File: config.mk
export PLATFORM = ihp-sg13g2
export DESIGN_NAME = dsp_ctrl_clk_unit
export DESIGN_NICKNAME = d
export VERILOG_FILES = /design/src/rtl/dsp_ctrl_clk_unit.sv
export SDC_FILE = /design/constraint.sdc
export NUM_CORES = 1
export LEC_CHECK = 0
export ABC_CLOCK_PERIOD_IN_PS = 1100
export BUFFER_PORTS_ARGS = -buffer_cell sg13g2_buf_2
export CORE_AREA = 17 17 80 83
export CTS_CLUSTER_SIZE = 8
export DETAILED_ROUTE_END_ITERATION = 12
export DIE_AREA = 0 0 97 100
export GPL_TIMING_DRIVEN = 0
export HOLD_SLACK_MARGIN = 0.03
export PLACE_DENSITY = 0.69
export RECOVER_POWER = 50
export SLEW_MARGIN = 20
export SYNTH_ARGS = -nofsm -noshare
export SYNTH_HDL_FRONTEND = slang
export SYNTH_SLANG_ARGS = --single-unit
File: constraint.sdc
create_clock -name clk -period 1.1 [get_ports clk]
set_input_delay 0.11 -clock clk [delete_from_list [all_inputs] [get_ports clk]]
set_output_delay 0.11 -clock clk [all_outputs]
set_load 0.01 [all_outputs]
File: src/rtl/dsp_ctrl_clk_unit.sv
// dsp_ctrl_clk_unit: control and clocking hub of the DSP chiplet.
// Holds the 5-bit configuration word and sequences each input block through
// the FIR or FFT path and then the DMA output stage.
// Derives three glitch-free gated clocks from clk, one per stage.
`timescale 1ns/1ps

module dsp_ctrl_clk_unit #(
    parameter int BLOCK_SIZE = 256
) (
    input  logic       clk,
    input  logic       reset,
    input  logic       write_enable,
    input  logic [4:0] config_in,
    input  logic       ready_for_processing,
    input  logic       fir_done,
    input  logic       fft_done,
    output logic [4:0] config_mode,
    output logic       start_fir,
    output logic       start_fft,
    output logic       start_dma_out,
    output logic       processing_active,
    output logic       clk_fir,
    output logic       clk_fft,
    output logic       clk_dma
);

    localparam int CW = $clog2(BLOCK_SIZE) + 1;
    localparam logic [CW-1:0] DMA_LAST = CW'(BLOCK_SIZE - 1);

    typedef enum logic [1:0] {
        IDLE = 2'd0,
        FIR  = 2'd1,
        FFT  = 2'd2,
        DMA  = 2'd3
    } state_t;

    state_t        state;
    state_t        next_state;
    logic [CW-1:0] dma_count;
    logic          dma_enter;
    logic          en_fir_lat;
    logic          en_fft_lat;
    logic          en_dma_lat;

    // Configuration register; bit 0 picks the path, the upper bits are only stored.
    always_ff @(posedge clk or posedge reset) begin
        if (reset) begin
            config_mode <= 5'b00000;
        end else if (write_enable) begin
            config_mode <= config_in;
        end
    end

    // Sequencer state register.
    always_ff @(posedge clk or posedge reset) begin
        if (reset) begin
            state <= IDLE;
        end else begin
            state <= next_state;
        end
    end

    // Next-state logic; the path is chosen from the config bit seen when the run starts,
    // so later writes cannot redirect a run already in progress.
    always_comb begin
        next_state = state;
        dma_enter  = 1'b0;
        case (state)
            IDLE: begin
                if (ready_for_processing) begin
                    next_state = config_mode[0] ? FFT : FIR;
                end
            end
            FIR: begin
                if (fir_done) begin
                    next_state = DMA;
                    dma_enter  = 1'b1;
                end
            end
            FFT: begin
                if (fft_done) begin
                    next_state = DMA;
                    dma_enter  = 1'b1;
                end
            end
            DMA: begin
                if (dma_count == DMA_LAST) begin
                    next_state = IDLE;
                end
            end
            default: next_state = IDLE;
        endcase
    end

    // DMA beat counter: cleared on entry to DMA, counts every cycle spent there.
    always_ff @(posedge clk or posedge reset) begin
        if (reset) begin
            dma_count <= '0;
        end else if (dma_enter) begin
            dma_count <= '0;
        end else if (state == DMA) begin
            dma_count <= dma_count + 1'b1;
        end
    end

    // Stage strobes registered from the next state so they are clean flop outputs
    // that change only just after a rising edge (safe to feed the clock-gate latches).
    always_ff @(posedge clk or posedge reset) begin
        if (reset) begin
            start_fir         <= 1'b0;
            start_fft         <= 1'b0;
            start_dma_out     <= 1'b0;
            processing_active <= 1'b0;
        end else begin
            start_fir         <= (next_state == FIR);
            start_fft         <= (next_state == FFT);
            start_dma_out     <= (next_state == DMA);
            processing_active <= (next_state != IDLE);
        end
    end

    // Clock-gate enable latches: transparent while clk is low, so an enable change
    // can never cut a high phase short; reset forces every gate closed.
    always_latch begin
        if (reset) begin
            en_fir_lat <= 1'b0;
            en_fft_lat <= 1'b0;
            en_dma_lat <= 1'b0;
        end else if (!clk) begin
            en_fir_lat <= start_fir;
            en_fft_lat <= start_fft;
            en_dma_lat <= start_dma_out;
        end
    end

    assign clk_fir = clk & en_fir_lat;
    assign clk_fft = clk & en_fft_lat;
    assign clk_dma = clk & en_dma_lat;

endmodule

==> results_dict.tcl, run 1 <==
set metrics [dict create \
    coreArea_um2 3770 \
    taps 0 \
    drv_cap 0 \
    p_total_mw 2.43 \
    drtIter0Drc 86 \
    die_area_um2 9700 \
    avgSynthCellArea_um2 20.2 \
    antenna_found_initial 0 \
    wl_per_cell_um 21.4 \
    crit_slowest_cell "dlhq_1" \
    slew_headroom_pct 91.5 \
    yosysWarnings 1 \
    worst_slew_pin_slew_ps 212 \
    num_rows 16 \
    cts_tree "done" \
    critPathCaptureType "output port" \
    crit_required_ps 990 \
    via_count 750 \
    num_antenna_cells 0 \
    die_h_um 100 \
    die_x_um 97 \
    ys_types 21 \
    crit_chain "and2_1 > buf_2" \
    clk_latency_ps 350 \
    dpl.cell_count 111 \
    grt_usage_pct 5.30 \
    ys_ff_latch 23 \
    synth_area_leaders "dfrbpq_1 (57%), dlhq_1 (5.4%), mux2_1 (4.2%), nor2_1 (3.8%), xnor2_1 (3.4%)" \
    r2r_slack_ps 130 \
    p_seq_share_pct 56.9 \
    synthCells 85 \
    io_pins 23 \
    fin_cells 143 \
    clkPwrFrac_pct 26.4 \
    grt_pass1_vias 773 \
    yosysTopAreaCell "dfrbpq_1" \
    layout-drive-gt1-share_pct 25.9 \
    synth_fp_nets 96 \
    top_usage_layer "Metal2" \
    violations "negative setup slack" \
    drcViolationCount 0 \
    rsz0062_at_grt "yes" \
    grt_pass1_wl_um 5020 \
    cp_max_fo 1 \
    worstSetupPathType "latch to output port" \
    syn_area_um2 1720 \
    clk_pin_slew_ps 60 \
    finalHoldViolations 0 \
    status "finished with violations" \
    use_metal3_pct 7.14 \
    netlist.area_leader.share_pct 57.0 \
    nNetsFinal 154 \
    first_pass_iters 4 \
    p_comb_share_pct 16.7 \
    power_density_nw_per_um2 1070 \
    vias_per_cell 5.24 \
    metal2_usage_pct 15.3 \
    min_path_type "input pin to flip-flop" \
    setup.worst_path.start_class "latch" \
    setup_viol 6 \
    ys.flop_type "dfrbpq_1" \
    slew_viol_final 0 \
    grt-ovfl-total 0 \
    dp_hpwl_um 2100 \
    wirelength_um 3060 \
    path_buf_inv 1 \
    layout_setup_ws_ps -242 \
    hold_slack_ps 110 \
    p_int_mw 1.87 \
    critPathTopFamily "latches" \
    use_metal4_pct 0 \
    start_util_pct 45.5 \
    antenna_left 0 \
    critPathMaxStageDelay_ps 170 \
    grt_max_degree 9 \
    io_buffers 22 \
    area_delta_synth_final_pct 32.1 \
    switching_share_pct 23.4 \
    place.gp.congestion 0.508 \
    cp.arrival_ps 1230 \
    ir_drop_v 0.00375 \
    drv_fanout 0 \
    switchingPower_uw 569 \
    place_area_um2 1950 \
    final_area_um2 2270 \
    cellLeakagePower_nw 104 \
    skew_ps 33.4 \
]
## worst reg2reg max path, stage by stage, from the launching register on
cell and delay (ps):
dfrbpq_1 270, and4_1 240, nand4_1 150, xor2_1 120, nor2_1 60
## final cells by class
class / count / area (µm²)
multi-input cells: 59 / 630
repair buffers: 33 / 328
inverters: 3 / 16.3
flip-flops and latches: 23 / 1070
clock buffers: 25 / 223
fillers: 210 / 1500
## metal layers
metal / up-vias / routed length, µm
Metal5: - / 0
Metal1: 417 / -
Metal4: 0 / 64
Metal2: 312 / 1740
Metal3: 21 / 1260
## logic make-up after synthesis
group | after synthesis | share of synthesized area, %
flip-flops | 20 | 57.0
XOR/XNOR | 8 | 6.76
multiplexers | 4 | 4.22
buffers and inverters | 3 | 0.950
AND/OR/NAND/NOR | 41 | 22.5
latches | 3 | 5.39
AO/OA/AOI/OAI | 6 | 3.17
## sequential cells by signal (all words and copies together) (netlist names)
name / cells
config_mode: 5
en_fir_lat: 1
state: 2
dma_count: 9
processing_active: 1
start_dma_out: 1
en_dma_lat: 1
en_fft_lat: 1
start_fir: 1
start_fft: 1
## placed cells by master, fill, tap and decap left out, drive strengths merged, types with 3 or more instances in the layout
cell type and count:
nor2 10, buf 50, dlygate4sd3 8, xnor2 4
o21ai 4, inv 3, or2 3, mux2 4
dlhq 3, dfrbpq 20, xor2 4, nand4 4
nor2b 5, nand2 7, and2 3
## per-stage QoR
step	util (%)	worst slack (ps)	TNS, ps
after CTS	60.2	-236	-688
final	60.1	-242	-708
after floorplan	-	192	0
after detailed placement	51.6	80.2	0
after global placement	50.8	122	0
after global routing	60.1	-282	-821
## synthesized netlist by cell type (all sizes together), types with 3 or more instances
master  count
o21ai       4
mux2        4
nor2       10
dlhq        3
nand2       7
and2        3
or2         3
nand4       4
xor2        4
xnor2       4
nor2b       5
inv         3
dfrbpq     20
## path summary, 6_finish.rpt
check / cells after the start / to / startpoint
min: 4 / dma_count[0] / fft_done
min in group gated: 5 / clock gate / reset
min reg2reg: 1 / en_fir_lat / start_fir
max: 2 / clk_fft / en_fft_lat
max reg2reg: 4 / dma_count[5] / state[1]
min in group asynchronous: 4 / dma_count[6] / reset
max in group gated: 5 / clock gate / reset
max in group asynchronous: 5 / start_fft / reset
## timing repair
| action | in CTS | in global routing |
|---|---|---|
| pin swaps | 3 | 1 |
| resized for setup | 0 | 0 |
| endpoints found under the setup margin | 6 | 10 |
| hold endpoints to repair | 9 | 0 |
| setup buffers | 1 | 2 |
| hold buffers | 8 | 0 |
## power by group through the flow
stage / sequential (mW) / combinational (mW) / clock (mW)
after global placement: 1.40 / 0.391 / 0.0433
after CTS: 1.39 / 0.429 / 0.647
after global routing: 1.40 / 0.453 / 0.714
final: 1.39 / 0.407 / 0.642
after floorplan: 1.39 / 0.263 / 0.0270
after detailed placement: 1.40 / 0.410 / 0.0433
Power figures use the tool's default switching activity.
==> run 2, diff against run 1 <==
- ABC_AREA: not set -> 1
- CAP_MARGIN: not set -> 20
- PLACE_DENSITY: 0.69 -> 0.71
==> run 2 against run 1 <==
Against the previous run: setup slack improved by 14 ps; first-iteration DRC count rose by 4.7%; critical path depth rose by 1; non-clock buffer count fell by 5; area after synthesis rose by 6.1%; the flow still finishes with violations (negative setup slack); clock-buffer cell count did not move; utilization rose by 2.4 points; highest routed layer unchanged; combinational power fell by 84%; global-route usage rose by 0.60 points.
==> results_dict.tcl, run 2 <==
set metrics [dict create \
    layout-drive-gt1-share_pct 26.2 \
    synth_fp_nets 122 \
    die_h_um 100 \
    setup_viol 6 \
    drv_fanout 0 \
    yosysMostFrequentCell "dfrbpq_1" \
    mostFrequentLayoutCells "buf_2 (29), dfrbpq_1 (20), buf_1 (16)" \
    switchingPower_uw 336 \
    die_area_um2 9700 \
    crit_required_ps 990 \
    avgSynthCellArea_um2 16.4 \
    place.gp.congestion 0.539 \
    critPathCaptureType "output port" \
    cellLeakagePower_nw 106 \
    num_antenna_cells 0 \
    skew_ps 14.7 \
    yosys-top-cells-count "dfrbpq_1 (20), inv_1 (17), nand2_1 (17)" \
    synthCells 111 \
    p_comb_share_pct 3.8 \
    finalHoldViolations 0 \
    start_util_pct 48.3 \
    first_pass_iters 4 \
    setup.worst_path.start_class "latch" \
    slew_headroom_pct 91.2 \
    use_metal3_pct 7.44 \
    antenna_found_initial 0 \
    layout_setup_ws_ps -229 \
    ys_types 17 \
    drtIter0Drc 90 \
    use_metal4_pct 1.28 \
    multi_input_area_um2 655 \
    top_regs "dma_count x9, config_mode x5, state x2" \
    netlist.area_leader.share_pct 53.7 \
    min_path_type "input pin to flip-flop" \
    grt_pass1_vias 893 \
    switching_share_pct 19.3 \
    largest_reg_flops 9 \
    crit_chain "nand2_2 > inv_2 > buf_2" \
    grt_pass1_wl_um 5280 \
    antenna_left 0 \
    critPathTopFamily "latches" \
    rsz0062_at_grt "yes" \
    grt_usage_pct 5.91 \
    nNetsFinal 175 \
    place_area_um2 2040 \
    crit_slowest_cell "dlhq_1" \
    vias_per_cell 5.24 \
    taps 0 \
    yosysWarnings 1 \
    finalSetupTns_ps -666 \
    ir_drop_v 0.00399 \
    grt_max_degree 9 \
    fin_cells 164 \
    worstSetupPathType "latch to output port" \
    pre_cts_ws_ps 133 \
    grt-ovfl-total 0 \
    wirelength_um 3340 \
    drcViolationCount 0 \
    via_count 859 \
    drv_cap 0 \
    p_seq_share_pct 58.2 \
    status "finished with violations" \
    slew_viol_final 0 \
    top_usage_layer "Metal2" \
    utilization_pct 62.5 \
    die_x_um 97 \
    cp_max_fo 1 \
    path_buf_inv 2 \
    cp.arrival_ps 1220 \
    area_delta_synth_final_pct 29.5 \
    hold_slack_ps 48.4 \
    synth_area_leaders "dfrbpq_1 (54%), nand2_1 (6.8%), dlhq_1 (5.1%), inv_1 (5.1%), mux2_1 (5.0%)" \
    nFillCells 191 \
    clk_pin_slew_ps 50 \
    metal2_usage_pct 16.5 \
    critPathMaxStageDelay_ps 180 \
    yosysTopAreaCell "dfrbpq_1" \
    power_density_nw_per_um2 738 \
    io_pins 23 \
    p_int_mw 1.41 \
    worst_slew_pin_slew_ps 220 \
    num_rows 16 \
    final_area_um2 2360 \
    syn_area_um2 1820 \
    clk_latency_ps 330 \
    clkPwrFrac_pct 38.0 \
    seq_area_um2 1070 \
    cts_tree "done" \
    wl_per_cell_um 20.4 \
    p_total_mw 1.74 \
    final_common_cell "buf_2" \
    coreArea_um2 3770 \
    io_buffers 22 \
    ys.flop_type "dfrbpq_1" \
    ys_ff_latch 23 \
    dpl.cell_count 136 \
    violations "negative setup slack" \
    top_register "dma_count" \
    dp_hpwl_um 2230 \
]
run 2: routing by layer:
| layer | vias to the layer above | wire length [µm] |
|---|---|---|
| Metal4 | 0 | 259 |
| Metal3 | 35 | 1290 |
| Metal5 | - | 0 |
| Metal2 | 357 | 1780 |
| Metal1 | 467 | - |
run 2: power by group through the flow:
| stage | clock network, mW | logic [mW] | registers [mW] |
|---|---|---|---|
| floorplan | 0.0208 | 0.0201 | 1.03 |
| global placement | 0.0319 | 0.0546 | 1.03 |
| detailed placement | 0.0319 | 0.0585 | 1.03 |
| CTS | 0.650 | 0.0709 | 1.01 |
| global route | 0.745 | 0.0731 | 1.01 |
| finish | 0.662 | 0.0667 | 1.01 |
run 2: logic make-up (layout without fill, tap and decap cells):
| family | count (synthesis) | in the layout | synth area share (%) |
|---|---|---|---|
| flip-flops | 20 | 20 | 53.7 |
| AND/OR/NAND/NOR | 56 | 56 | 25.8 |
| latches | 3 | 3 | 5.07 |
| AO/OA/AOI/OAI | 8 | 8 | 3.98 |
| buffers and inverters | 18 | 71 | 5.67 |
| XOR/XNOR | 1 | 1 | 0.796 |
| multiplexers | 5 | 5 | 4.98 |
run 2: timing repair:
item                       CTS  global route
gates resized for setup      0             8
hold buffers                 6             0
setup endpoints to repair    6             6
hold endpoints to repair     9             0
setup buffers                1             0
pin swaps                    3             0
run 2: worst paths after layout:
| path | from | endpoint | slack [ps] | depth (start not counted) |
|---|---|---|---|---|
| worst max-delay path | en_dma_lat | clk_dma | -230 | 3 |
| worst max register to register | state[0] | dma_count[7] | 160 | 6 |
| min in group gated | reset | clock gate | 290 | 5 |
| min in group asynchronous | reset | state[1] | 600 | 4 |
| worst min register to register | start_fft | en_fft_lat | 260 | 1 |
| max in group asynchronous | reset | config_mode[0] | 210 | 5 |
| worst min-delay path | write_enable | config_mode[3] | 50 | 2 |
| max in group gated | reset | clock gate | 210 | 5 |
run 2: area by class of cell:
class | instances | share of cell area, %
repair buffers | 28 | 11.5
clock buffers | 25 | 10.7
inverters | 15 | 3.69
flip-flops and latches | 23 | 45.4
clock inverters | 3 | 0.922
multi-input cells | 70 | 27.7
